`src/rtl/mips_pkg.sv`:
```
// Shared encodings for the multi-cycle MIPS sequencer: opcodes, functs, ALU ops,
// sequencer states, trap causes and decoded instruction classes.
package mips_pkg;

    localparam logic [5:0] OP_RTYPE = 6'b000000;
    localparam logic [5:0] OP_ADDI  = 6'b001000;
    localparam logic [5:0] OP_LW    = 6'b100011;
    localparam logic [5:0] OP_SW    = 6'b101011;
    localparam logic [5:0] OP_BEQ   = 6'b000100;
    localparam logic [5:0] OP_BNE   = 6'b000101;
    localparam logic [5:0] OP_J     = 6'b000010;

    localparam logic [5:0] FN_ADD   = 6'b100000;
    localparam logic [5:0] FN_SUB   = 6'b100010;
    localparam logic [5:0] FN_AND   = 6'b100100;
    localparam logic [5:0] FN_SLT   = 6'b101010;
    localparam logic [5:0] FN_JR    = 6'b001000;

    localparam logic [1:0] ALU_ADD  = 2'b00;
    localparam logic [1:0] ALU_SUB  = 2'b01;
    localparam logic [1:0] ALU_AND  = 2'b10;
    localparam logic [1:0] ALU_SLT  = 2'b11;

    typedef enum logic [2:0] {
        FETCH  = 3'd0,
        DECODE = 3'd1,
        EXEC   = 3'd2,
        MEM    = 3'd3,
        WB     = 3'd4,
        TRAP   = 3'd5
    } seq_state_t;

    typedef enum logic [1:0] {
        TC_NONE     = 2'b00,
        TC_ILLEGAL  = 2'b01,
        TC_FETCH_TO = 2'b10,
        TC_MISALIGN = 2'b11
    } trap_cause_t;

    typedef enum logic [2:0] {
        IC_ALU  = 3'd0,
        IC_ADDI = 3'd1,
        IC_LW   = 3'd2,
        IC_SW   = 3'd3,
        IC_BEQ  = 3'd4,
        IC_BNE  = 3'd5,
        IC_J    = 3'd6,
        IC_JR   = 3'd7
    } instr_class_t;

    function automatic logic [31:0] branch_offset(input logic [15:0] imm);
        return {{14{imm[15]}}, imm, 2'b00};
    endfunction

endpackage

```
`src/rtl/mips_instr_decoder.sv`:
```
// Combinational instruction decode: opcode/funct to instruction class and
// datapath control fields, flagging anything outside the supported subset.
module mips_instr_decoder
    import mips_pkg::*;
(
    input  logic [5:0]   i_opcode,
    input  logic [5:0]   i_funct,
    output instr_class_t o_class,
    output logic [1:0]   o_alu_op,
    output logic         o_alu_src,
    output logic         o_reg_dst,
    output logic         o_illegal
);

    always_comb begin
        o_class   = IC_ALU;
        o_alu_op  = ALU_ADD;
        o_alu_src = 1'b0;
        o_reg_dst = 1'b0;
        o_illegal = 1'b0;
        case (i_opcode)
            OP_RTYPE: begin
                o_reg_dst = 1'b1;
                case (i_funct)
                    FN_ADD:  o_alu_op = ALU_ADD;
                    FN_SUB:  o_alu_op = ALU_SUB;
                    FN_AND:  o_alu_op = ALU_AND;
                    FN_SLT:  o_alu_op = ALU_SLT;
                    FN_JR: begin
                        o_class   = IC_JR;
                        o_reg_dst = 1'b0;
                    end
                    default: begin
                        o_reg_dst = 1'b0;
                        o_illegal = 1'b1;
                    end
                endcase
            end
            OP_ADDI: begin
                o_class   = IC_ADDI;
                o_alu_src = 1'b1;
            end
            OP_LW: begin
                o_class   = IC_LW;
                o_alu_src = 1'b1;
            end
            OP_SW: begin
                o_class   = IC_SW;
                o_alu_src = 1'b1;
            end
            OP_BEQ: begin
                o_class  = IC_BEQ;
                o_alu_op = ALU_SUB;
            end
            OP_BNE: begin
                o_class  = IC_BNE;
                o_alu_op = ALU_SUB;
            end
            OP_J:    o_class = IC_J;
            default: o_illegal = 1'b1;
        endcase
    end

endmodule

```
`src/rtl/mips_mc_sequencer.sv`:
```
// Multi-cycle MIPS control sequencer: owns PC and IR, fetches over req/ack and
// steps the datapath one phase per state. All outputs are registered.
//
//   state  | meaning
//   FETCH  | imem_req high, waiting for imem_ack (bounded by FETCH_TIMEOUT)
//   DECODE | pc += 4, reject unsupported encodings
//   EXEC   | ALU controls valid; branches/jumps resolve here
//   MEM    | dmem_req high until dmem_ack
//   WB     | single-cycle register-file write
//   TRAP   | halted, everything idle until reset
module mips_mc_sequencer
    import mips_pkg::*;
#(
    parameter logic [31:0] RESET_PC      = 32'h0000_0000,
    parameter int unsigned FETCH_TIMEOUT = 16
) (
    input  logic        clk,
    input  logic        reset,
    output logic        o_imem_req,
    output logic [31:0] o_imem_addr,
    input  logic        i_imem_ack,
    input  logic [31:0] i_imem_rdata,
    output logic [31:0] o_instr,
    output logic        o_alu_src,
    output logic [1:0]  o_alu_op,
    input  logic        i_alu_zero,
    input  logic [31:0] i_rs_data,
    output logic        o_reg_write,
    output logic        o_reg_dst,
    output logic        o_wb_sel,
    output logic        o_dmem_req,
    output logic        o_dmem_we,
    input  logic        i_dmem_ack,
    output logic        o_retire,
    output logic        o_trap,
    output logic [1:0]  o_trap_cause
);

    localparam int unsigned   TW      = $clog2(FETCH_TIMEOUT + 1);
    localparam logic [TW-1:0] TO_LAST = TW'(FETCH_TIMEOUT - 1);

    seq_state_t   r_state;
    logic [31:0]  r_pc;
    logic [31:0]  r_ir;
    logic [TW-1:0] r_wait_cnt;
    logic         r_imem_req;
    logic         r_alu_src;
    logic [1:0]   r_alu_op;
    logic         r_reg_write;
    logic         r_reg_dst;
    logic         r_wb_sel;
    logic         r_dmem_req;
    logic         r_dmem_we;
    logic         r_retire;
    logic         r_trap;
    trap_cause_t  r_trap_cause;

    instr_class_t w_class;
    logic [1:0]   w_alu_op;
    logic         w_alu_src;
    logic         w_reg_dst;
    logic         w_illegal;
    logic [31:0]  w_pc_branch;
    logic [31:0]  w_pc_jump;
    logic         w_taken;

    mips_instr_decoder u_decoder (
        .i_opcode  (r_ir[31:26]),
        .i_funct   (r_ir[5:0]),
        .o_class   (w_class),
        .o_alu_op  (w_alu_op),
        .o_alu_src (w_alu_src),
        .o_reg_dst (w_reg_dst),
        .o_illegal (w_illegal)
    );

    // r_pc already holds pc+4 by the time EXEC uses these targets
    assign w_pc_branch = r_pc + branch_offset(r_ir[15:0]);
    assign w_pc_jump   = {r_pc[31:28], r_ir[25:0], 2'b00};
    assign w_taken     = (w_class == IC_BEQ) ? i_alu_zero : ~i_alu_zero;

    always_ff @(posedge clk or posedge reset) begin
        if (reset) begin
            r_state      <= FETCH;
            r_pc         <= RESET_PC;
            r_ir         <= 32'h0;
            r_wait_cnt   <= '0;
            r_imem_req   <= 1'b0;
            r_alu_src    <= 1'b0;
            r_alu_op     <= ALU_ADD;
            r_reg_write  <= 1'b0;
            r_reg_dst    <= 1'b0;
            r_wb_sel     <= 1'b0;
            r_dmem_req   <= 1'b0;
            r_dmem_we    <= 1'b0;
            r_retire     <= 1'b0;
            r_trap       <= 1'b0;
            r_trap_cause <= TC_NONE;
        end else begin
            r_retire    <= 1'b0;
            r_reg_write <= 1'b0;
            r_reg_dst   <= 1'b0;
            r_wb_sel    <= 1'b0;
            r_alu_src   <= 1'b0;
            r_alu_op    <= ALU_ADD;
            case (r_state)
                FETCH: begin
                    if (!r_imem_req) begin
                        r_imem_req <= 1'b1;
                    end else if (i_imem_ack) begin
                        r_ir       <= i_imem_rdata;
                        r_imem_req <= 1'b0;
                        r_wait_cnt <= '0;
                        r_state    <= DECODE;
                    end else if (r_wait_cnt == TO_LAST) begin
                        r_imem_req   <= 1'b0;
                        r_wait_cnt   <= '0;
                        r_trap       <= 1'b1;
                        r_trap_cause <= TC_FETCH_TO;
                        r_state      <= TRAP;
                    end else begin
                        r_wait_cnt <= r_wait_cnt + 1'b1;
                    end
                end
                DECODE: begin
                    r_pc <= r_pc + 32'd4;
                    if (w_illegal) begin
                        r_trap       <= 1'b1;
                        r_trap_cause <= TC_ILLEGAL;
                        r_state      <= TRAP;
                    end else begin
                        r_alu_src <= w_alu_src;
                        r_alu_op  <= w_alu_op;
                        r_state   <= EXEC;
                    end
                end
                EXEC: begin
                    case (w_class)
                        IC_ALU, IC_ADDI: begin
                            r_reg_write <= 1'b1;
                            r_reg_dst   <= w_reg_dst;
                            r_state     <= WB;
                        end
                        IC_LW, IC_SW: begin
                            r_dmem_req <= 1'b1;
                            r_dmem_we  <= (w_class == IC_SW);
                            r_state    <= MEM;
                        end
                        IC_BEQ, IC_BNE: begin
                            if (w_taken) r_pc <= w_pc_branch;
                            r_retire   <= 1'b1;
                            r_imem_req <= 1'b1;
                            r_state    <= FETCH;
                        end
                        IC_J: begin
                            r_pc       <= w_pc_jump;
                            r_retire   <= 1'b1;
                            r_imem_req <= 1'b1;
                            r_state    <= FETCH;
                        end
                        default: begin
                            if (i_rs_data[1:0] != 2'b00) begin
                                r_trap       <= 1'b1;
                                r_trap_cause <= TC_MISALIGN;
                                r_state      <= TRAP;
                            end else begin
                                r_pc       <= i_rs_data;
                                r_retire   <= 1'b1;
                                r_imem_req <= 1'b1;
                                r_state    <= FETCH;
                            end
                        end
                    endcase
                end
                MEM: begin
                    if (i_dmem_ack) begin
                        r_dmem_req <= 1'b0;
                        r_dmem_we  <= 1'b0;
                        if (r_dmem_we) begin
                            r_retire   <= 1'b1;
                            r_imem_req <= 1'b1;
                            r_state    <= FETCH;
                        end else begin
                            r_reg_write <= 1'b1;
                            r_wb_sel    <= 1'b1;
                            r_state     <= WB;
                        end
                    end
                end
                WB: begin
                    r_retire   <= 1'b1;
                    r_imem_req <= 1'b1;
                    r_state    <= FETCH;
                end
                TRAP: begin
                    r_state <= TRAP;
                end
                default: begin
                    r_state <= TRAP;
                end
            endcase
        end
    end

    assign o_imem_req   = r_imem_req;
    assign o_imem_addr  = r_pc;
    assign o_instr      = r_ir;
    assign o_alu_src    = r_alu_src;
    assign o_alu_op     = r_alu_op;
    assign o_reg_write  = r_reg_write;
    assign o_reg_dst    = r_reg_dst;
    assign o_wb_sel     = r_wb_sel;
    assign o_dmem_req   = r_dmem_req;
    assign o_dmem_we    = r_dmem_we;
    assign o_retire     = r_retire;
    assign o_trap       = r_trap;
    assign o_trap_cause = r_trap_cause;

endmodule

```
`config.mk`:
```
export PLATFORM = ihp-sg13g2
export DESIGN_NAME = mips_mc_sequencer
export DESIGN_NICKNAME = d
export VERILOG_FILES = /design/src/rtl/mips_pkg.sv /design/src/rtl/mips_instr_decoder.sv /design/src/rtl/mips_mc_sequencer.sv
export SDC_FILE = /design/constraint.sdc
export NUM_CORES = 1
export LEC_CHECK = 0
export ABC_AREA = 1
export BUFFER_PORTS_ARGS = -buffer_cell sg13g2_buf_2
export CORE_MARGIN = 20
export CORE_UTILIZATION = 51
export CTS_BUF_LIST = sg13g2_buf_16
export DETAILED_ROUTE_END_ITERATION = 10
export PLACE_DENSITY = 0.83
export SYNTH_ARGS = -nofsm -noshare
export SYNTH_HDL_FRONTEND = slang
export SYNTH_HIERARCHICAL = 1
export SYNTH_SLANG_ARGS = --single-unit
```
`constraint.sdc`:
```
create_clock -name clk -period 2.7 [get_ports clk]
set_input_delay 0.54 -clock clk [delete_from_list [all_inputs] [get_ports clk]]
set_output_delay 0.54 -clock clk [all_outputs]
set_load 0.01 [all_outputs]
```
## Word-level counts from Yosys, hierarchy flattened

Cells that the tools add are included.

| operators by class | value |
|---|---|
| div/mod/pow operators | 0 |
| order comparisons | 0 |
| reduce and logical (&&, ||, !) cells | 27 |
| bitwise logic cells | 1 |
| shift-type cells | 0 |
| eq/ne operators | 38 |
| multipliers | 0 |
| add/subtract/negate cells | 3 |
| mux-type cells | 68 |

Operators with widths:

| cell | count |
|---|---|
| one-hot mux 32 bit (3 select lines) | 1 |
| 2-to-1 mux 32 bit | 2 |
| one-hot mux 32 bit (2 select lines) | 1 |
| equality test 6 bit, second input constant | 6 |
| adder 32 x 3 -> 32 bit, second input constant | 1 |
| adder 32 bit | 1 |
| 2-to-1 mux 1 bit | 31 |
| 2-to-1 mux 3 bit | 8 |
| one-hot mux 3 bit (7 select lines) | 1 |
| != test 2 bit, second input constant | 10 |
| 2-to-1 mux 2 bit | 8 |
| one-hot mux 3 bit (5 select lines) | 1 |
| equality test 3 x 2 -> 1 bit, second input constant | 4 |
| equality test 3 bit, second input constant | 4 |
| equality test 6 x 3 -> 1 bit, second input constant | 2 |
| equality test 6 x 4 -> 1 bit, second input constant | 2 |
| != test 3 bit, second input constant | 4 |
| one-hot mux 1 bit (2 select lines) | 6 |
| one-hot mux 2 bit (3 select lines) | 2 |
| 2-to-1 mux 5 bit | 2 |
| AND reduction 5 bit | 2 |
| one-hot mux 3 bit (3 select lines) | 1 |
| AND reduction 3 bit | 3 |
| OR reduction 2 bit | 4 |
| other kinds (23) | 30 |

| word-level totals | value |
|---|---|
| latch bits | 0 |
| output and inout bits | 77 |
| flip-flop bits (word level) | 85 |
| word-level logic and storage cells | 153 |
| memories kept | 0 |
| bits in writable memories | 0 |
| bits in read-only memories | 0 |
| bits of input ports | 69 |

## Longest topological paths before layout

Gate-level depths: netlist of the first run.

| depth | value |
|---|---|
| word-level depth | 8 |
| depth in mapped cells | 27 |
| depth with buffers taken out | 27 |

## Hierarchy

The synthesis of the first run kept the hierarchy.

Modules (own cells, without submodules):

| module | instances | area each (um^2) | cells each |
|---|---|---|---|
| mips_mc_sequencer | 1 | 10431.6 | 805 |
| mips_instr_decoder | 1 | 408.2 | 49 |

## Least setup slack after synthesis of the first run

OpenSTA, ideal clock, no wires.

| timing path | value |
|---|---|
| kind | flip-flop to flip-flop |
| start point | register r_pc[2], in the netlist o_imem_addr[2] |
| end point | register r_pc[30], in the netlist o_imem_addr[30] |
| stages on the path, launching flop included | 24 |
| path buffers | 0 |
| required time | 2.583 ns |
| path slack | 0.117 ns |
| arrival | 2.466 ns |
| cells stage by stage | dfrbpq_1 -> nand3_1 -> nor2_2 -> nand2_2 -> nor4_2 -> nand2_2 -> nor2_2 -> nand2_2 -> nor2_2 -> inv_2 -> nor3_2 -> nand2_2 -> nor2_2 -> nand2_2 -> nor2_2 -> nand4_1 -> nor2_2 -> nand4_1 -> nor2_2 -> nand3_1 -> xor2_1 -> a21oi_2 -> nand2_2 -> nand2_2 |

| on the way | value |
|---|---|
| cells in the longest elaborated chain, start to end | 4 |

Ends and longest elaborated chain:

| element | RTL line | RTL |
|---|---|---|
| start: declaration | mips_mc_sequencer.sv:43 | `logic [31:0] r_pc;` |
| start signal: assignment | mips_mc_sequencer.sv:126 | `r_pc <= r_pc + 32'd4;` |
| start signal: assignment | mips_mc_sequencer.sv:150 | `if (w_taken) r_pc <= w_pc_branch;` |
| start signal: assignment | mips_mc_sequencer.sv:156 | `r_pc <= w_pc_jump;` |
| adder 32 bit | mips_mc_sequencer.sv:78 | `assign w_pc_branch = r_pc + branch_offset(r_ir[15:0]);` |
| 2-to-1 mux 32 bit | mips_mc_sequencer.sv:150 |  |
| one-hot mux 32 bit (3 select lines) | mips_mc_sequencer.sv:138 | `case (w_class)` |
| one-hot mux 32 bit (2 select lines) * | mips_mc_sequencer.sv:106 | `case (r_state)` |

Mark *: on every way between the ends. The rest lies on a longest branch, timed or not. The select of a mux whose other input is x is not followed.
A chain may end at the register's enable or synchronous reset.

## Worst setup path after layout of the first run

| timing path | value |
|---|---|
| start point | register r_pc[4], in the netlist o_imem_addr[4] |
| end point | register r_pc[29], in the netlist o_imem_addr[29] |

The elaborated chain is that of the path after synthesis.

==> run_results.csv, run 1 <==
group,metric,value,unit
setup_path,critPathMostFrequentCell,"nor2_2",
timing,fmax,390,MHz
setup_path,cp.buffers_inverters,2,
placed_design,io_buffers,145,
drt,wire_per_inst,24.5,µm
timing,tns,0,ns
logic_synthesis,synth_nets,923,
clock_tree,htreeDepth,4,
clock_tree,numCtsBuffers,17,
logic_synthesis,mappedNetlistArea,10800,µm²
power,power.leakage,504,nW
global_routing,grt_use_metal2,26.2,%
outcome,violations,"fanout limit",
logic_synthesis,avgSynthCellArea,12.7,µm²
setup_path,crit_arrival,2.66,ns
setup_path,cp_max_fo,3,
floorplan,start_util,53.3,%
setup_path,slowest_stage,"dfrbpq_2",
timing,drv_fanout,1,
clock_tree,clock_latency,0.22,ns
clock_tree,root_buffer,"buf_16",
drt,wl_metal4,1220,µm
floorplan,die_h,186,µm
floorplan,coreArea,20300,µm²
placed_design,place_congestion,0.563,
global_routing,antenna_found_initial,0,
setup_path,worstPathRequired,2.79,ns
drt,wl_metal3,11400,µm
drt,drtPass1Iterations,4,
timing,setup_viol,0,
setup_path,max_stage_delay,0.19,ns
final_layout,diodes,0,
worst_hold_path,hold_path_class,"reg2reg",
timing,finalHoldViolCount,0,
drt,viasPerCell,5.99,
floorplan,nWellTaps,0,
timing,slew_violations,0,
logic_synthesis,yosys_most_used_dff,"dfrbpq_1",
global_routing,gr-total-overflow,0,
flow_run,maxCapViolCount,0,
placed_design,dp_hpwl,20800,µm
clock_tree,clock_path_buffers,2,
timing,clock_skew,0.0151,ns
drt,wl,26500,µm
power,power_density,518,nW/µm²
outcome,outcome,"finished with violations",
timing,hold_slack,0.278,ns
final_layout,area_growth,23.8,%
setup_path,startpoint_type,"flop",
setup_path,crit_chain,"nand3_1 > nor2_2 > nand2_2 > nor4_2 > nand2_2 > nor2_2 > nand2_2 > nor2_2 > inv_2 > nor3_2 > nand2_2 > nor2_2 > nand2_2 > nor2_2 > nand4_1 > nor2_2 > nand4_1 > nor2_2 > buf_2 > nand2_2 > a21oi_1 > a21oi_1 > a22oi_1",
clock_tree,cts_tree,"built",
global_routing,track_usage,10.2,%
logic_synthesis,ys_seq_elements,85,
floorplan,boundaryPins,146,
floorplan,num_rows,37,
global_routing,grt_pass1_wl,40300,µm
final_layout,layout-drive-gt1-share,19.1,%
drt,postRouteAntennaNets,0,
floorplan,dieArea,34500,µm²
drt,wl_metal2,13900,µm
power,irDropWorstVdd,16500,µV
global_routing,top_usage_layer,"Metal2",
global_routing,metal3_usage,15.8,%
final_layout,final.fill_count,1095,
setup_path,setup.worst_path.end_class,"flop",
timing,relSlewSlack,80.7,%
setup_path,path_class,"reg2reg",
timing,post-route-period-util,95.1,%
setup_path,crit_family,"simple AND/OR/NAND/NOR gates",
global_routing,grt_pass1_vias,6169,
final_layout,final_nets,1141,
timing,min_period,2.57,ns
global_routing,grt_max_degree,17,
timing,worst_slew_pin_slew,0.485,ns
clock_tree,cts.sinks,85,
logic_synthesis,netlist_instances,854,
clock_tree,clk_pin_slew,0.03,ns
drt,first_iter_violations,362,
logic_synthesis,synthDistinctLibCells,28,
global_routing,grt_use_metal4,0.0788,%
logic_synthesis,ys_seq_area_share,38.4,%
drt,drc_errors,0,
drt,vias,6470,
floorplan,die_w,186,µm
logic_synthesis,ys_warn_count,4,
cell usage in the layout (no fill, tap or decap), drive strengths merged, types with 4 or more instances in the layout:
cell and n:
a21o 4, a21oi 64, a221oi 5, a22oi 33, buf 250, dfrbpq 85, inv 120, mux2 22
nand2 175, nand2b 13, nand3 67, nand3b 13, nor2 94, nor2b 21, nor3 15, o21ai 61
xnor2 23, xor2 8
Yosys cell counts (5+ instances only):
| library cell | number | area share [%] |
|---|---|---|
| nor2_2 | 10 | 1.0 |
| xnor2_1 | 23 | 3.1 |
| inv_1 | 103 | 5.2 |
| a221oi_1 | 5 | 0.67 |
| dfrbpq_1 | 85 | 38 |
| a21oi_1 | 63 | 5.3 |
| nor2_1 | 84 | 5.6 |
| nand2_1 | 164 | 11 |
| nand3b_1 | 13 | 1.5 |
| nor3_1 | 14 | 1.2 |
| nand3_1 | 67 | 5.6 |
| a22oi_1 | 33 | 3.3 |
| nand2b_1 | 13 | 1.1 |
| nor2b_1 | 21 | 1.8 |
| mux2_1 | 22 | 3.7 |
| buf_1 | 34 | 2.3 |
| o21ai_1 | 61 | 5.1 |
| nand2_2 | 11 | 1.1 |
| xor2_1 | 8 | 1.1 |
repair_timing:
item | 4_1_cts | 5_1_grt
resized for setup | 0 | 10
pin swaps | 5 | 13
endpoints found under the setup margin | 2 | 8
setup buffers | 7 | 22
hold buffers | 0 | 0
worst reg2reg max path: stages, from the launching register on:
cell	delay (ns)
dfrbpq_2	0.19
nand3_1	0.13
nor2_2	0.10
nand2_2	0.08
nor4_2	0.13
nand2_2	0.09
nor2_2	0.09
nand2_2	0.08
nor2_2	0.10
inv_2	0.05
nor3_2	0.14
nand2_2	0.07
nor2_2	0.09
nand2_2	0.07
nor2_2	0.08
nand4_1	0.15
nor2_2	0.09
nand4_1	0.16
nor2_2	0.09
buf_2	0.10
nand2_2	0.06
a21oi_1	0.10
a21oi_1	0.11
a22oi_1	0.09
report_power, final:
part,internal (mW),switching [mW]
combinational,1.18,1.70
sequential,2.37,0.360
clock,0.920,0.422
registers in the layout (all words and copies together), names as in the netlist:
name / cells
o_trap_cause: 2
o_trap: 1
o_alu_src: 1
o_instr: 32
o_reg_dst: 1
o_dmem_req: 1
o_alu_op: 2
o_imem_addr: 32
o_wb_sel: 1
o_dmem_we: 1
o_reg_write: 1
o_imem_req: 1
r_wait_cnt: 5
o_retire: 1
r_state: 3
per-layer routing:
layer / share of wire (%) / up-vias
Metal1: - / 3315
Metal2: 52 / 2933
Metal3: 43 / 215
Metal4: 4.6 / 7
Metal5: 0.18 / -
cell type report:
type / instances / area [µm²] / share of cell area [%]
repair buffers: 233 / 1970 / 14.7
clock buffers: 17 / 771 / 5.75
inverters: 109 / 611 / 4.56
flip-flops and latches: 85 / 4170 / 31.1
clock inverters: 11 / 59.9 / 0.446
multi-input cells: 626 / 5840 / 43.5
cells by family after synthesis:
family / after synthesis / synth area share, %
AND/OR/NAND/NOR: 406 / 30.9
AO/OA/AOI/OAI: 167 / 15.0
buffers and inverters: 143 / 7.92
flip-flops: 85 / 38.4
XOR/XNOR: 31 / 4.15
multiplexers: 22 / 3.68
worst paths after layout:
| check | start | end | slack (ns) | depth (start not counted) |
|---|---|---|---|---|
| worst max-delay path | o_imem_addr[4] | o_imem_addr[29] | 0.13 | 23 |
| worst min-delay path | o_imem_addr[0] | o_imem_addr[0] | 0.28 | 1 |
| worst max register to register | o_imem_addr[4] | o_imem_addr[29] | 0.13 | 23 |
| worst min register to register | o_imem_addr[0] | o_imem_addr[0] | 0.28 | 1 |
| max in group asynchronous | reset | o_instr[11] | 1.37 | 5 |
| min in group asynchronous | reset | r_wait_cnt[4] | 0.65 | 2 |
per-stage QoR:
step                      area, µm²  instances  total power, mW  worst slack, ns  utilization (%)
after floorplan               10800        854             4.62            0.117                -
after global placement        12300       1024             5.45            0.101             60.7
after detailed placement      12300       1024             5.52          -0.0101             60.7
after CTS                     13200       1059             6.90           0.0148             65.0
after global routing          13400       1081             7.39          -0.0417             66.0
final                         13400       1081             6.95            0.133             66.0
Power figures use the tool's default switching activity.
==> inputs of run 2 (changes only) <==
Settings changed: ABC_AREA 1 to 0, CORE_UTILIZATION 51 to 35, PLACE_DENSITY 0.83 to 0.61.
==> run 2 against run 1 <==
  * Sequential cell count unchanged
  * Die area up 42%
  * Count of clock-buffer cells in the layout unchanged
  * The flow still finishes with violations (fanout limit)
  * Largest power group is now registers
  * Sequential power up 2%
  * Clock skew up 0.014 ns
==> run_results.csv, run 2 <==
group,metric,value,unit
outcome,outcome,"finished with violations",
outcome,violations,"fanout limit",
logic_synthesis,yosys_most_used_dff,"dfrbpq_1",
placed_design,place_congestion,0.543,
timing,setup_viol,0,
setup_path,worstPathRequired,2.79,ns
power,power_density,510,nW/µm²
timing,clock_skew,0.0287,ns
setup_path,startpoint_type,"flop",
final_layout,layout-drive-gt1-share,18.6,%
timing,tns,0,ns
timing,relSlewSlack,70.1,%
logic_synthesis,synthDistinctLibCells,35,
drt,wire_per_inst,30.0,µm
placed_design,io_buffers,145,
clock_tree,clk_pin_slew,0.03,ns
drt,vias,6480,
power,irDropWorstVdd,11600,µV
timing,hold_slack,0.269,ns
setup_path,cp_max_fo,7,
drt,drtPass1Iterations,5,
drt,drc_errors,0,
timing,min_period,2.41,ns
logic_synthesis,synth-compound-area-share,20.3,%
flow_run,maxCapViolCount,0,
setup_path,setup.worst_path.end_class,"flop",
clock_tree,clock_latency,0.23,ns
timing,finalHoldViolCount,0,
logic_synthesis,synthXorXnorAreaFrac,3.28,%
floorplan,num_rows,47,
logic_synthesis,yosys.area.top_type_share,36.2,%
clock_tree,clock_path_buffers,2,
clock_tree,root_buffer,"buf_16",
final_layout,postLayoutCellArea,13500,µm²
final_layout,most-common-layout-cells,"buf_2, o21ai_1, dfrbpq_1",
global_routing,grt_pass1_vias,6534,
floorplan,boundaryPins,146,
final_layout,area_growth,17.6,%
floorplan,dieArea,49000,µm²
timing,slew_violations,0,
floorplan,die_h,221,µm
final_layout,diodes,0,
floorplan,nWellTaps,0,
clock_tree,cts.sinks,85,
final_layout,final_nets,1059,
drt,viasPerCell,6.49,
placed_design,dp.cells,969,
logic_synthesis,mappedNetlistArea,11500,µm²
logic_synthesis,synth_top_cell_by_area,"dfrbpq_1",
clock_tree,cts_tree,"built",
clock_tree,numCtsBuffers,17,
timing,rsz0062_at_grt,"no",
logic_synthesis,ys_warn_count,4,
final_layout,multi_input_area,6360,µm²
logic_synthesis,avgSynthCellArea,14.2,µm²
global_routing,track_usage,8.19,%
logic_synthesis,synth-simple-area-share,25.4,%
floorplan,start_util,35.8,%
final_layout,final_common_cell,"buf_2",
floorplan,die_w,221,µm
placed_design,dp_hpwl,24000,µm
logic_synthesis,ys_seq_elements,85,
drt,wl,29900,µm
setup_path,crit_arrival,2.50,ns
global_routing,antenna_found_initial,0,
logic_synthesis,netlist_instances,813,
placed_design,dpl_cell_area,12700,µm²
timing,worst_slew_pin_slew,0.750,ns
drt,first_iter_violations,364,
clock_tree,holdBufCountCts,0,
global_routing,grt_max_degree,17,
logic_synthesis,ys_top_cells_by_area,"dfrbpq_1, o21ai_1, mux2_1",
timing,drv_fanout,1,
global_routing,gr-total-overflow,0,
worst_hold_path,hold_path_class,"reg2reg",
final_layout,final-seq-area,4160,µm²
logic_synthesis,synth_comb_area_leader,"simple AND/OR/NAND/NOR gates",
final_layout,layout.cells.non_filler,999,
final_layout,fin_util,42.1,%
setup_path,path_class,"reg2reg",
logic_synthesis,yosysMostFrequentCell,"o21ai_1",
timing,post-route-period-util,89.4,%
clock_tree,htreeDepth,4,
logic_synthesis,synth_nets,882,
logic_synthesis,synthTopCellsByCount,"o21ai_1, dfrbpq_1, nor2_1",
floorplan,coreArea,32100,µm²
logic_synthesis,ys_seq_area_share,36.2,%
power,power.leakage,1220,nW
final_layout,final.fill_count,2056,
timing,fmax,414,MHz
global_routing,grt_pass1_wl,45500,µm
drt,postRouteAntennaNets,0,
logic_synthesis,synthMuxAreaShare,6.30,%
run 2: changes by cell type in the layout (fill, tap and decap cells not counted), moves of 10 or more:
cell and change:
mux2_1 +18, a21oi_1 -11, nand2_1 -103, inv_1 -64, a221oi_1 +19, or2_1 +17, and2_1 +28, nor2_1 -10
o21ai_1 +31, nor3_1 +15, nand3_1 -35, nand2_2 -12, a21o_1 +13, nor2b_1 -11
run 2: final timing paths:
path,startpoint,slack [ns],to,cells past startpoint
worst max-delay path,o_instr[26],0.29,o_imem_addr[18],16
worst min register to register,o_imem_addr[0],0.27,o_imem_addr[0],1
min in group asynchronous,reset,0.62,o_instr[1],2
worst min-delay path,o_imem_addr[0],0.27,o_imem_addr[0],1
max in group asynchronous,reset,1.32,o_instr[22],5
worst max register to register,o_instr[26],0.29,o_imem_addr[18],16
run 2: worst max-delay path: stages (launching register included):
cell and delay [ns]:
dfrbpq_1 0.21, buf_1 0.14, or2_1 0.12, o21ai_1 0.06
nand3_1 0.06, nand3_1 0.26, nand2_1 0.12, o21ai_1 0.12
nor2_1 0.12, o21ai_1 0.26, and2_2 0.17, buf_1 0.09
buf_1 0.13, a21oi_1 0.12, nand3b_1 0.11, mux2_1 0.13
o21ai_1 0.04
run 2: timing repair:
action / 4_1_cts / 5_1_grt
resized for setup: 0 / 2
setup endpoints to repair: 0 / 6
hold endpoints to repair: 0 / 0
setup buffers: 0 / 2
run 2: kinds of logic (layout without fill, tap and decap cells):
group / after synthesis / after routing
xor gates and xnor gates: 26 / 26
buffers and inverters: 112 / 298
and+or+nand+nor: 324 / 324
AOI/OAI and AO/OA: 226 / 226
muxes: 40 / 40
DFF: 85 / 85
run 2: area by class of cell:
| cell class | instances | share of cell area [%] |
|---|---|---|
| Multi-Input combinational cell | 616 | 47.0 |
| Sequential cell | 85 | 30.8 |
| Timing Repair Buffer | 231 | 14.5 |
| Clock inverter | 11 | 0.442 |
| Inverter | 39 | 1.57 |
| Clock buffer | 17 | 5.70 |
run 2: through the flow:
stage / worst slack [ns] / power, mW
after CTS: 0.275 / 6.92
final: 0.287 / 6.90
after floorplan: 0.481 / 4.74
after detailed placement: 0.298 / 5.53
after global placement: 0.434 / 5.51
after global routing: 0.0275 / 7.35
run 2: where the power goes:
part	switching (mW)	internal, mW	total [mW]
Combinational	1.58	1.18	2.76
Clock	0.447	0.920	1.37
Sequential	0.416	2.36	2.78
Total	2.44	4.46	6.90
run 2: layer usage:
metal / vias to the layer above / GRT usage, % / wire (µm)
Metal1: 3290 / - / -
Metal2: 3048 / 19.8 / 14800
Metal3: 142 / 13.6 / 14200
Metal4: 0 / 0 / 912
Metal5: - / 0 / 0
